[src/rtl/keypad_pkg.sv]
// Shared types and width helpers for the parametrised keypad scanner.
// Used by keypad_event_fifo and keypad_scanner_n.
package keypad_pkg;

  localparam int CODE_W_MAX = 16;

  typedef struct packed {
    logic [CODE_W_MAX-1:0] code;
    logic                  press;
  } key_event_t;

  function automatic int key_idx_w(input int rows, input int cols);
    return (rows * cols <= 2) ? 1 : $clog2(rows * cols);
  endfunction

  // Counter holds 0..DEBOUNCE-1; the terminal sample toggles instead of counting.
  function automatic int deb_cnt_w(input int debounce);
    return (debounce <= 2) ? 1 : $clog2(debounce);
  endfunction

endpackage

[src/rtl/keypad_event_fifo.sv]
// Synchronous key-event FIFO with a valid/ready read side and a full flag.
// Push and pop in the same cycle are accepted at any occupancy, including full.
module keypad_event_fifo
  import keypad_pkg::*;
#(
  parameter int FIFO_DEPTH = 8
) (
  input  logic       clk,
  input  logic       rst,
  input  logic       push,
  input  key_event_t push_data,
  output logic       full,
  output logic       valid,
  input  logic       ready,
  output key_event_t data
);

  localparam int AW = $clog2(FIFO_DEPTH);

  key_event_t     mem [FIFO_DEPTH];
  logic [AW-1:0]  rd_ptr;
  logic [AW-1:0]  wr_ptr;
  logic [AW:0]    count;
  logic           pop;
  logic           wr_en;

  assign valid = (count != '0);
  assign full  = (count == (AW + 1)'(FIFO_DEPTH));
  assign pop   = valid && ready;
  assign wr_en = push && (!full || pop);
  assign data  = mem[rd_ptr];

  // NOTE: storage is not reset; count gates every read, so stale entries are never visible.
  always_ff @(posedge clk) begin
    if (wr_en) mem[wr_ptr] <= push_data;
  end

  // NOTE: sequential state uses non-blocking assignments so every flop sees pre-edge values.
  always_ff @(posedge clk) begin
    if (rst) begin
      rd_ptr <= '0;
      wr_ptr <= '0;
      count  <= '0;
    end else begin
      if (wr_en) wr_ptr <= wr_ptr + AW'(1);
      if (pop)   rd_ptr <= rd_ptr + AW'(1);
      case ({wr_en, pop})
        2'b10:   count <= count + (AW + 1)'(1);
        2'b01:   count <= count - (AW + 1)'(1);
        default: count <= count;
      endcase
    end
  end

endmodule

[src/rtl/keypad_scanner_n.sv]
// ROWS x COLS matrix keypad scanner: divider, column rotation, per-key debounce and
// press/release event emitter. Define KEYPAD_SYNC2_EN to add a 2-flop row synchronizer.
module keypad_scanner_n
  import keypad_pkg::*;
#(
  parameter int ROWS       = 4,
  parameter int COLS       = 4,
  parameter int SCAN_DIV   = 300_000,
  parameter int DEBOUNCE   = 3,
  parameter int FIFO_DEPTH = 8
) (
  input  logic                             clk,
  input  logic                             rst,
  output logic [COLS-1:0]                  col,
  input  logic [ROWS-1:0]                  row,
  output logic                             scan,
  output logic [ROWS*COLS-1:0]             keys,
  output logic                             ev_valid,
  input  logic                             ev_ready,
  output logic [key_idx_w(ROWS,COLS)-1:0]  ev_code,
  output logic                             ev_press,
  output logic                             overflow
);

  localparam int NK  = ROWS * COLS;
  localparam int KW  = key_idx_w(ROWS, COLS);
  localparam int CW  = deb_cnt_w(DEBOUNCE);
  localparam int DW  = $clog2(SCAN_DIV);
  localparam int CIW = $clog2(COLS);
  localparam logic [CW-1:0]   DEB_LAST = CW'(DEBOUNCE - 1);
  localparam logic [COLS-1:0] COL_RST  = ~COLS'(1);

  logic [DW-1:0]   div;
  logic [CIW-1:0]  col_idx;
  logic [CW-1:0]   cnt [NK];
  logic [NK-1:0]   pending;
  logic [ROWS-1:0] row_s;
  logic [ROWS-1:0] raw;
  logic [NK-1:0]   arb_mask;
  logic [KW-1:0]   arb_idx;
  logic            push;
  logic            pop;
  logic            fifo_full;
  key_event_t      push_ev;
  key_event_t      pop_ev;
  logic            unused_code_hi;

`ifdef KEYPAD_SYNC2_EN
  logic [ROWS-1:0] row_q1;
  logic [ROWS-1:0] row_q2;

  always_ff @(posedge clk) begin
    if (rst) begin
      row_q1 <= '1;
      row_q2 <= '1;
    end else begin
      row_q1 <= row;
      row_q2 <= row_q1;
    end
  end

  assign row_s = row_q2;
`else
  assign row_s = row;
`endif

  assign raw  = ~row_s;
  assign scan = (div == DW'(SCAN_DIV - 1));

  // Lowest-index pending key wins; two's complement isolates its bit.
  assign arb_mask = pending & (~pending + NK'(1));
  assign push     = |pending;

  // NOTE: every variable written here gets a default first, so no latch is inferred.
  always_comb begin
    arb_idx = '0;
    for (int i = NK - 1; i >= 0; i--) begin
      if (pending[i]) arb_idx = KW'(i);
    end
  end

  always_comb begin
    push_ev       = '0;
    push_ev.code  = CODE_W_MAX'(arb_idx);
    push_ev.press = keys[arb_idx];
  end

  always_ff @(posedge clk) begin
    if (rst) begin
      div      <= '0;
      col      <= COL_RST;
      col_idx  <= '0;
      keys     <= '0;
      pending  <= '0;
      overflow <= 1'b0;
      for (int i = 0; i < NK; i++) cnt[i] <= '0;
    end else begin
      div     <= scan ? '0 : div + DW'(1);
      pending <= pending & ~arb_mask;
      if (push && fifo_full && !pop) overflow <= 1'b1;
      if (scan) begin
        col     <= {col[COLS-2:0], col[COLS-1]};
        col_idx <= (col_idx == CIW'(COLS - 1)) ? '0 : col_idx + CIW'(1);
        for (int r = 0; r < ROWS; r++) begin
          for (int c = 0; c < COLS; c++) begin
            if (CIW'(c) == col_idx) begin
              if (raw[r] != keys[r*COLS+c]) begin
                if (cnt[r*COLS+c] == DEB_LAST) begin
                  keys[r*COLS+c]    <= ~keys[r*COLS+c];
                  cnt[r*COLS+c]     <= '0;
                  pending[r*COLS+c] <= 1'b1;
                end else begin
                  cnt[r*COLS+c] <= cnt[r*COLS+c] + CW'(1);
                end
              end else begin
                cnt[r*COLS+c] <= '0;
              end
            end
          end
        end
      end
    end
  end

  assign pop = ev_valid && ev_ready;

  keypad_event_fifo #(
    .FIFO_DEPTH(FIFO_DEPTH)
  ) u_fifo (
    .clk      (clk),
    .rst      (rst),
    .push     (push),
    .push_data(push_ev),
    .full     (fifo_full),
    .valid    (ev_valid),
    .ready    (ev_ready),
    .data     (pop_ev)
  );

  assign ev_code        = pop_ev.code[KW-1:0];
  assign ev_press       = pop_ev.press;
  assign unused_code_hi = ^pop_ev.code;

endmodule

[config.mk]
export PLATFORM = ihp-sg13g2
export DESIGN_NAME = keypad_scanner_n
export DESIGN_NICKNAME = d
export VERILOG_FILES = /design/src/rtl/keypad_pkg.sv /design/src/rtl/keypad_event_fifo.sv /design/src/rtl/keypad_scanner_n.sv
export SDC_FILE = /design/constraint.sdc
export NUM_CORES = 1
export LEC_CHECK = 0
export ABC_CLOCK_PERIOD_IN_PS = 1600
export BUFFER_PORTS_ARGS = -buffer_cell sg13g2_buf_2
export CORE_MARGIN = 30
export CORE_UTILIZATION = 25
export DETAILED_ROUTE_END_ITERATION = 10
export HOLD_SLACK_MARGIN = 0.08
export SLEW_MARGIN = 15
export SYNTH_ARGS = -nofsm -noshare
export SYNTH_HDL_FRONTEND = slang
export SYNTH_SLANG_ARGS = --single-unit
[constraint.sdc]
create_clock -name clk -period 1.6 [get_ports clk]
set_clock_uncertainty 0.2 [all_clocks]
set_input_delay 0.32 -clock clk [delete_from_list [all_inputs] [get_ports clk]]
set_output_delay 0.32 -clock clk [all_outputs]
set_load 0.005 [all_outputs]
==> flow_summary.json, run 1 <==
{
  "grt_first_pass_wirelength_mm": 37.12,
  "p_sw_mw": 1.538,
  "layout_setup_ws_ns": -0.1827,
  "synth_mux_area_frac": 0.1103,
  "area_delta_synth_final_pct": 35.83,
  "start_util": 0.2524,
  "die_w_um": 288.5,
  "hp-start": "overflow",
  "multiInputGateArea_um2": 5891,
  "holdPathStages": 2,
  "combinationalPowerShare": 0.037,
  "ir_drop_v": 0.01454,
  "grt_util_all_layers": 0.03727,
  "clock_latency_ns": 0.37,
  "maxSlewHeadroom": 0.9122,
  "seq_area_frac_synth": 0.5368,
  "metal2_length_mm": 14.12,
  "nets": 1037,
  "reg2reg_to": "pending[14]",
  "wl_per_cell_um": 23.58,
  "critPathKind": "reg2out",
  "cts_sinks": 143,
  "layout_common_cells": "tiehi (143), dfrbpq_1 (127), buf_1 (109)",
  "hpwl_mm": 17.49,
  "wl_metal3_mm": 9.941,
  "hold_ws_ns": 0.09026,
  "hold_violations": 0,
  "ff_latch_area_um2": 7034,
  "violations": "max-fanout violations, negative setup slack",
  "critPathRequiredTime_ns": 1.08,
  "drv_cap": 0,
  "ys_ff_latch": 143,
  "rrSetupSlack_ns": -0.15,
  "floorplan.rows": 60,
  "power_density_nw_per_um2": 544.6,
  "synth_comb_area_leader": "simple AND/OR/NAND/NOR gates",
  "routed_wirelength_mm": 24.60,
  "ios": 35,
  "firstDrtPassIters": 4,
  "synth_top_flop_cell": "dfrbpq_1",
  "num-fill-cells": 3297,
  "yosys_warnings": 1,
  "crit_fanout": 2,
  "synth_xor_area_frac": 0.05116,
  "hold_end": "overflow",
  "cp_data_arrival_time_ns": 1.26,
  "cts_tree": "done",
  "setup-tns-final_ns": -6.745,
  "rr_startpoint": "div[8]",
  "grt_overflow_total": 0,
  "worstMarginPinSlew_ns": 0.2202,
  "min_path_type": "reg2reg",
  "die_y_um": 288.5,
  "dieArea_um2": 83220,
  "io_buffers": 34,
  "layout-drive-gt1-share": 0.2349,
  "grt_start_max_net_pins": 17,
  "synth.cell_area_um2": 13050,
  "worstSetupEndpointType": "primary output",
  "netlist_instances": 688,
  "setup_violations": 93,
  "antenna_found_initial": 0,
  "p_sw_frac": 0.1593,
  "htreeDepth": 5,
  "reg2reg_depth": 11,
  "num_tap_cells": 0,
  "root_buffer": "buf_8",
  "final_common_cell": "tiehi",
  "finalMaxSlewViolations": 0,
  "ant_nets": 0,
  "start_kind": "flop",
  "wl_metal4_um": 534,
  "power_frac_seq": 0.516,
  "fin_crit_ns": 1.783,
  "rsz0062_at_grt": "yes",
  "power.internal_mw": 8.114,
  "num_antenna_cells": 0,
  "power.leakage_nw": 2235,
  "synth_compound_area_frac": 0.06584,
  "synth_cell_type_count": 38,
  "drv_fanout": 1,
  "post-route-period-util": 1.114,
  "clk_transition_reported_paths_ns": 0.03,
  "gp_congestion": 0.4820,
  "avgSynthCellArea_um2": 18.97,
  "core_um2": 51710,
  "power_frac_clock": 0.447,
  "run_status": "complete, but fails checks",
  "grt_pass1_vias": 5739,
  "fmax_mhz": 560.9,
  "vias": 5589,
  "drt_iter0_markers": 274,
  "fin_util": 0.3428,
  "via_per_inst": 5.359,
  "drc": 0,
  "clockBufferDepth": 3,
  "synthSimpleGateAreaFrac": 0.1923,
  "cts_made_buffers": 49
}
## worst max path at each step
| stage | start | to | slack (ns) | depth (start not counted) |
|---|---|---|---|---|
| 5_1_grt | div[8] | scan | -0.28 | 5 |
| 4_1_cts | div[9] | scan | -0.14 | 5 |
| 2_1_floorplan | div[0] | pending[6] | -0.04 | 11 |
| 3_3_place_gp | pending[0] | u_fifo.mem[1][4] | -0.15 | 8 |
| 6_report | div[8] | scan | -0.18 | 5 |
| 3_5_place_dp | pending[13] | u_fifo.mem[6][0] | -0.16 | 10 |
## cell usage after synthesis, types with 6 or more instances
library cell  number  share of area
nor2b_1           25          0.017
mux4_1            13          0.038
mux2_1            52          0.072
nor3_1            15          0.010
buf_2             10         0.0070
a22oi_1           21          0.017
o21ai_1           21          0.015
nor2_1           102          0.057
inv_1             13         0.0054
nand3b_1           7         0.0068
buf_1             27          0.015
nor4_1            10         0.0083
nand2b_1          16          0.011
xor2_1            24          0.027
or2_1             12         0.0083
xnor2_1           22          0.024
dfrbpq_1         143           0.54
nand2_1           38          0.021
nand3_1           20          0.014
and2_1             6         0.0042
a21oi_1           41          0.029
and3_1            12          0.012
buf_4              6         0.0067
## repair_timing
| action | 4_1_cts | 5_1_grt |
|---|---|---|
| gates resized for setup | 74 | 74 |
| hold endpoints to repair | 11 | 1 |
| setup buffers | 13 | 26 |
| setup endpoints to repair | 114 | 128 |
| pin swaps | 33 | 61 |
| hold buffers | 5 | 1 |
## through the flow
step	setup WS [ns]	power [mW]	std cells	cell area [um^2]
2_1_floorplan	-0.03812	5.233	830	14110
3_3_place_gp	-0.1507	5.328	939	14960
3_5_place_dp	-0.1607	5.334	939	14960
4_1_cts	-0.1430	9.670	1020	17090
5_1_grt	-0.2774	9.923	1043	17730
6_report	-0.1827	9.654	1043	17730
## per-layer routing
metal   part of all wire  global-route usage
Metal2              0.57             0.09348
Metal5                 0                   0
Metal4             0.022                   0
Metal3              0.40             0.05907
## worst max-delay path: stages, from the launching register on
cell and delay [ns]:
dfrbpq_2 0.18, nand4_1 0.19, nor4_2 0.16, and3_2 0.21, buf_8 0.09, buf_8 0.06
## power by group through the flow
| stage | clock, mW | combinational [mW] | sequential, mW |
|---|---|---|---|
| after detailed placement | 0 | 0.317 | 5.02 |
| after global routing | 4.53 | 0.402 | 4.99 |
| after floorplan | 0 | 0.238 | 5.00 |
| final | 4.31 | 0.361 | 4.98 |
| after global placement | 0 | 0.314 | 5.01 |
| after CTS | 4.35 | 0.337 | 4.98 |
## logic make-up (layout without fill, tap and decap cells)
| logic type | count (synthesis) | count (layout) |
|---|---|---|
| AOI/OAI and AO/OA | 88 | 88 |
| xor gates and xnor gates | 46 | 46 |
| DFF | 143 | 143 |
| and+or+nand+nor | 284 | 284 |
| muxes | 65 | 65 |
| other | 1 | 143 |
| buffers and inverters | 61 | 274 |
## state kept, by name (all words and copies together) (netlist names), 2 cells and up, named ones only
| register | count |
|---|---|
| u_fifo.wr_ptr | 3 |
| keys | 16 |
| cnt | 32 |
| u_fifo.mem | 40 |
| div | 19 |
| col | 4 |
| pending | 16 |
| col_idx | 2 |
| u_fifo.count | 4 |
| u_fifo.rd_ptr | 3 |
## area by class of cell
| type | count | share of cell area |
|---|---|---|
| clock inverter | 15 | 0.004606 |
| inverter | 13 | 0.003992 |
| tie | 143 | 0.05855 |
| multi-input combinational | 483 | 0.3323 |
| clock buffer | 49 | 0.08485 |
| sequential | 143 | 0.3968 |
| timing repair buffer | 197 | 0.1188 |
(Power assumes the default switching activity.)
==> run 2, diff against run 1 <==
--- a/config.mk
+++ b/config.mk
@@ -5,12 +5,15 @@
 export SDC_FILE = /design/constraint.sdc
 export NUM_CORES = 1
 export LEC_CHECK = 0
+export ABC_AREA = 1
 export ABC_CLOCK_PERIOD_IN_PS = 1600
 export BUFFER_PORTS_ARGS = -buffer_cell sg13g2_buf_2
+export CORE_ASPECT_RATIO = 0.9
 export CORE_MARGIN = 30
-export CORE_UTILIZATION = 25
+export CORE_UTILIZATION = 55
 export DETAILED_ROUTE_END_ITERATION = 10
 export HOLD_SLACK_MARGIN = 0.08
+export PLACE_DENSITY = 0.78
 export SLEW_MARGIN = 15
 export SYNTH_ARGS = -nofsm -noshare
 export SYNTH_HDL_FRONTEND = slang
==> run 2 against run 1 <==
- the flow still finishes with violations (max-fanout violations, negative setup slack)
- cell count up 25%
- non-clock buffer count up 67
- combinational power up 120%
- clock-buffer cell count unchanged
- final area up 4.8%
- worst hold slack better by 0.0016 ns
- via count up 27%
- critical path type is now reg2reg
==> flow_summary.json, run 2 <==
{
  "min_path_type": "reg2reg",
  "start_kind": "flop",
  "die_w_um": 222.7,
  "ios": 35,
  "startpoint": "div[0]",
  "top_layer": "Metal4",
  "floorplan.rows": 38,
  "nets": 1296,
  "core_um2": 23300,
  "finalMaxSlewViolations": 0,
  "post-route-period-util": 1.162,
  "postLayoutCellArea_um2": 18580,
  "layout_setup_ws_ns": -0.2595,
  "worstMarginPinSlew_ns": 0.2163,
  "area_delta_synth_final_pct": 41.83,
  "drt_iter0_markers": 454,
  "start_util": 0.5621,
  "power_mw": 10.20,
  "drc": 0,
  "die_y_um": 206.4,
  "dieArea_um2": 45960,
  "wl_metal4_mm": 1.564,
  "ys_top_cells_by_area": "dfrbpq_1 (53%), o21ai_1 (6.3%), nor2_1 (6.3%)",
  "metal2_length_mm": 16.58,
  "layout-drive-gt1-share": 0.2396,
  "rsz0062_at_grt": "yes",
  "avgSynthCellArea_um2": 15.20,
  "hold_ws_ns": 0.09190,
  "grt_first_pass_wirelength_mm": 41.42,
  "grt_util_all_layers": 0.07758,
  "synthTopCellsByCount": "dfrbpq_1 (143), nor2_1 (113), inv_1 (107), nand2_1 (94), o21ai_1 (91)",
  "gp_congestion": 0.4894,
  "reg.largest.list": "u_fifo.mem x40, cnt x32, div x19",
  "fin_crit_ns": 1.860,
  "largest_reg_flops": 40,
  "num_tap_cells": 0,
  "synth_cell_type_count": 28,
  "fmax_mhz": 537.8,
  "synth_top_area_frac": 0.5348,
  "layout_common_cells": "buf_1 (168), tiehi (143), dfrbpq_1 (135)",
  "final_common_cell": "buf_1",
  "hp-start": "cnt[1][15]",
  "power.leakage_nw": 449.8,
  "netlist_instances": 862,
  "power_density_nw_per_um2": 549.1,
  "ant_nets": 0,
  "clock_latency_ns": 0.38,
  "ys_ff_latch": 143,
  "cp_data_arrival_time_ns": 1.89,
  "routed_wirelength_mm": 29.08,
  "via_per_inst": 5.455,
  "setup_violations": 61,
  "yosys_warnings": 1,
  "run_status": "complete, but fails checks",
  "regMostFlops": "u_fifo.mem",
  "worstSetupEndpointType": "flop",
  "hpwl_mm": 18.57,
  "yosysMostFrequentCell": "dfrbpq_1",
  "vias": 7102,
  "synth.cell_area_um2": 13100,
  "synth_top_flop_cell": "dfrbpq_1",
  "cts_sinks": 143,
  "cts_tree": "done",
  "htreeDepth": 5,
  "maxSlewHeadroom": 0.9138,
  "num-fill-cells": 870,
  "violations": "max-fanout violations, negative setup slack",
  "wl_metal3_mm": 10.94,
  "seq_area_frac_synth": 0.5348,
  "wl_per_cell_um": 22.33,
  "critPathRequiredTime_ns": 1.63,
  "ir_drop_v": 0.02030,
  "netlist.top_cell.by_area": "dfrbpq_1",
  "antenna_found_initial": 0,
  "io_buffers": 34,
  "hold_violations": 0,
  "grt_pass1_vias": 6672,
  "num_antenna_cells": 0,
  "dpl_cell_area_um2": 15540,
  "root_buffer": "buf_8",
  "fin_util": 0.7972,
  "cts_made_buffers": 49,
  "crit_fanout": 3,
  "clockBufferDepth": 3,
  "drv_fanout": 1,
  "drv_cap": 0,
  "grt_overflow_total": 0,
  "rr_startpoint": "div[0]",
  "critPathKind": "reg2reg",
  "grt_start_max_net_pins": 17,
  "clk_transition_reported_paths_ns": 0.03,
  "firstDrtPassIters": 4
}
-- run 2: cell types whose count changed in the layout (fill, tap and decap cells not counted), sizes merged, moves of 13 or more --
cell and delta:
a22oi -19, nand2 +65, buf +70, nor3 +35, mux4 -13, or2 -13, mux2 -48, a21oi +28
inv +99, nor2 +17, nand4 +20, o21ai +70
-- run 2: power breakdown --
group | switching, mW | internal, mW
Combinational | 0.444 | 0.353
Clock | 1.31 | 2.99
Sequential | 0.0780 | 5.02
-- run 2: logic make-up after synthesis --
group           count (synthesis)  synth area share
compound gates                164            0.1141
xor+xnor                       36           0.03989
buf+inv                       142           0.06441
flops                         143            0.5348
mux                             4          0.005541
other cells                     1         0.0005541
simple gates                  372            0.2406
-- run 2: path summary, 6_finish.rpt --
path | cells past startpoint | slack, ns | end
worst max-delay path | 21 | -0.26 | div[17]
worst min-delay path | 2 | 0.09 | cnt[1][15]
worst max register to register | 21 | -0.26 | div[17]
worst min register to register | 2 | 0.09 | cnt[1][15]
-- run 2: cell type report --
cell class,count,area (um^2),area share
flip-flops and latches,143,7020,0.3779
multi-input cells,576,5719,0.3078
repair buffers,264,2511,0.1352
clock buffers,49,1504,0.08097
tie cells,143,1038,0.05586
inverters,112,704.0,0.03789
clock inverters,15,81.65,0.004395
-- run 2: metrics by stage --
step	std cells	setup WS, ns	TNS, ns
after global routing	1302	-0.4022	-15.86
after CTS	1289	-0.1921	-1.966
after detailed placement	1172	-0.1889	-3.101
final	1302	-0.2595	-4.699
after global placement	1172	-0.1411	-1.884
after floorplan	1004	-0.1620	-0.3676
-- run 2: critical path: stages (launching register included) --
cell and delay [ns]:
dfrbpq_2 0.18, nand2_2 0.05, inv_2 0.04, nand2_2 0.06, inv_4 0.03, nand2_2 0.05, nor2b_2 0.07, nand2_2 0.06
nor2b_2 0.06, nand2_2 0.06, nor2b_2 0.07, nand2_2 0.07, nor2_2 0.08, nand2_2 0.06, nor2b_2 0.06, nand2_2 0.06
nor2_2 0.07, nand2_2 0.06, nor2_2 0.08, buf_2 0.10, nor2_2 0.04, nor3_2 0.11
-- run 2: timing repair --
item                                    CTS  global route
hold buffers                              3             0
pin swaps                                38            59
endpoints found under the hold margin     9             0
endpoints found under the setup margin   74           132
resized for setup                        78           132
setup buffers                            53            43
-- run 2: layer usage --
| metal | track usage | vias to the layer above |
|---|---|---|
| Metal3 | 0.1153 | 263 |
| Metal2 | 0.2028 | 3178 |
| Metal1 | - | 3661 |
| Metal5 | 0 | - |
| Metal4 | 0.001528 | 0 |
==> run 3, diff against run 2 <==
--- a/config.mk
+++ b/config.mk
@@ -8,12 +8,13 @@
 export ABC_AREA = 1
 export ABC_CLOCK_PERIOD_IN_PS = 1600
 export BUFFER_PORTS_ARGS = -buffer_cell sg13g2_buf_2
-export CORE_ASPECT_RATIO = 0.9
-export CORE_MARGIN = 30
+export CORE_ASPECT_RATIO = 1.2
+export CORE_MARGIN = 20
 export CORE_UTILIZATION = 55
 export DETAILED_ROUTE_END_ITERATION = 10
 export HOLD_SLACK_MARGIN = 0.08
 export PLACE_DENSITY = 0.78
+export RECOVER_POWER = 25
 export SLEW_MARGIN = 15
 export SYNTH_ARGS = -nofsm -noshare
 export SYNTH_HDL_FRONTEND = slang
==> run 3 against run 2 <==
- the run still ends with max-fanout violations, negative setup slack unresolved
- combinational power about the same
- non-clock buffer count decreased by 8
- critical path depth unchanged
- routed wire length increased by 9.0%
- clock power about the same
- register-to-register slack got worse by 0.02 ns
- cell count decreased by 0.61%
- largest cell class unchanged
==> flow_summary.json, run 3 (synthesis gave the netlist of run 2 again) <==
{
  "fin_crit_ns": 1.875,
  "clk_transition_reported_paths_ns": 0.03,
  "rsz0062_at_grt": "yes",
  "firstDrtPassIters": 5,
  "grt_start_max_net_pins": 17,
  "wl_per_cell_um": 24.50,
  "rrSetupSlack_ns": -0.28,
  "post-route-period-util": 1.172,
  "num_antenna_cells": 0,
  "fin_util": 0.8010,
  "antenna_found_initial": 0,
  "drv_fanout": 1,
  "io_buffers": 34,
  "power_density_nw_per_um2": 546.2,
  "setup_violations": 112,
  "hold_ws_ns": 0.09451,
  "cts_made_buffers": 49,
  "rr_startpoint": "div[0]",
  "finalMaxSlewViolations": 0,
  "dpl_cell_area_um2": 15530,
  "reg.largest.list": "u_fifo.mem x40, cnt x32, div x19",
  "grt_overflow_total": 0,
  "clock_latency_ns": 0.37,
  "final_common_cell": "buf_1",
  "num_tap_cells": 0,
  "worstSetupEndpointType": "flop",
  "min_path_type": "in2reg",
  "drc": 0,
  "worstMarginPinSlew_ns": 0.2290,
  "crit_fanout": 2,
  "postLayoutCellArea_um2": 18740,
  "drt_iter0_markers": 543,
  "crit_path_end": "div[17]",
  "ios": 35,
  "area_delta_synth_final_pct": 43.04,
  "hold_violations": 0,
  "critPathRequiredTime_ns": 1.65,
  "regMostFlops": "u_fifo.mem",
  "dieArea_um2": 37810,
  "gp_congestion": 0.5081,
  "die_y_um": 209.1,
  "cp_data_arrival_time_ns": 1.92,
  "grt_first_pass_wirelength_mm": 44.20,
  "start_kind": "flop",
  "layout_common_cells": "buf_1 (160), tiehi (143), dfrbpq_1 (131)",
  "cts_tree": "done",
  "largest_reg_flops": 40,
  "die_w_um": 180.9,
  "layout-drive-gt1-share": 0.2589,
  "violations": "max-fanout violations, negative setup slack",
  "hpwl_mm": 17.93,
  "hp-start": "ev_ready",
  "startpoint": "div[0]",
  "ant_nets": 0,
  "layout_setup_ws_ns": -0.2751,
  "reg2reg_to": "div[17]",
  "run_status": "complete, but fails checks",
  "cts_sinks": 143,
  "critPathKind": "reg2reg",
  "floorplan.rows": 44,
  "routed_wirelength_mm": 31.70,
  "grt_pass1_vias": 6775,
  "root_buffer": "buf_8",
  "htreeDepth": 5,
  "vias": 7435,
  "grt_util_all_layers": 0.09893,
  "power.leakage_nw": 463.8,
  "start_util": 0.5600,
  "clockBufferDepth": 3,
  "fmax_mhz": 533.3,
  "maxSlewHeadroom": 0.9087,
  "nets": 1288,
  "ir_drop_v": 0.01030,
  "drv_cap": 0,
  "via_per_inst": 5.746,
  "reg2reg_depth": 21,
  "core_um2": 23390
}
[run 3: changes by cell type in the layout (fill, tap and decap cells not counted), moves of 7 or more]
| cell | before | now |
|---|---|---|
| buf_1 | 168 | 160 |
| buf_8 | 54 | 61 |
| a21oi_1 | 55 | 45 |
| buf_2 | 66 | 56 |
| a21oi_2 | 15 | 25 |
[run 3: area by class of cell]
| type | count | area, um^2 |
|---|---|---|
| flip-flops and latches | 143 | 7027 |
| clock inverters | 15 | 81.65 |
| tie cells | 143 | 1038 |
| multi-input cells | 576 | 5813 |
| fillers | 819 | 4656 |
| inverters | 112 | 702.2 |
| repair buffers | 256 | 2569 |
| clock buffers | 49 | 1504 |
[run 3: metrics by stage]
stage          power [mW]  TNS [ns]  setup WS (ns)  cells
2_1_floorplan       5.534   -0.3676        -0.1620   1004
3_3_place_gp        5.757   -0.5636       -0.08323   1160
3_5_place_dp        5.778    -2.208        -0.1447   1160
4_1_cts             10.10    -2.647        -0.1460   1290
5_1_grt             10.52    -22.48        -0.4230   1294
6_report            10.23    -10.48        -0.2751   1294
[run 3: power by group]
group / switching (mW) / total (mW) / internal, mW
combinational: 0.457 / 0.798 / 0.341
sequential: 0.0753 / 5.09 / 5.02
clock: 1.35 / 4.34 / 2.99
[run 3: worst min path at each step]
stage / to / slack (ns) / cells past startpoint
floorplan: div[0] / 0.05 / 1
global placement: cnt[1][15] / 0.08 / 2
detailed placement: u_fifo.mem[1][0] / 0.08 / 2
CTS: overflow / 0.08 / 4
global route: overflow / 0.09 / 4
finish: overflow / 0.09 / 4
[run 3: layer usage]
metal   vias up  track usage  share of wire  wire length [um]
Metal5        -            0        0.00016                 5
Metal2     3414       0.2824           0.56             17730
Metal3      381       0.1299           0.35             11180
Metal1     3638            -              -                 -
Metal4        2     0.001651          0.088              2792
[run 3: what timing repair did]
action,CTS,global route
hold buffers,2,0
endpoints found under the hold margin,5,0
gates resized for setup,97,142
setup endpoints to repair,82,140
setup buffers,73,38
pin swaps,33,56
[run 3: critical path, stage by stage (launching register included)]
cell and delay (ns):
dfrbpq_2 0.19, nand2_2 0.06, inv_2 0.04, nand2_2 0.06, inv_4 0.03, nand2_2 0.05
nor2b_2 0.07, nand2_2 0.07, nor2b_2 0.08, nand2_2 0.07, nor2b_2 0.07, nand2_2 0.07
nor2_2 0.08, nand2_2 0.07, nor2b_2 0.07, nand2_2 0.06, nor2_2 0.07, nand2_2 0.06
nor2_2 0.08, buf_1 0.09, nor2_1 0.04, nor3_1 0.08
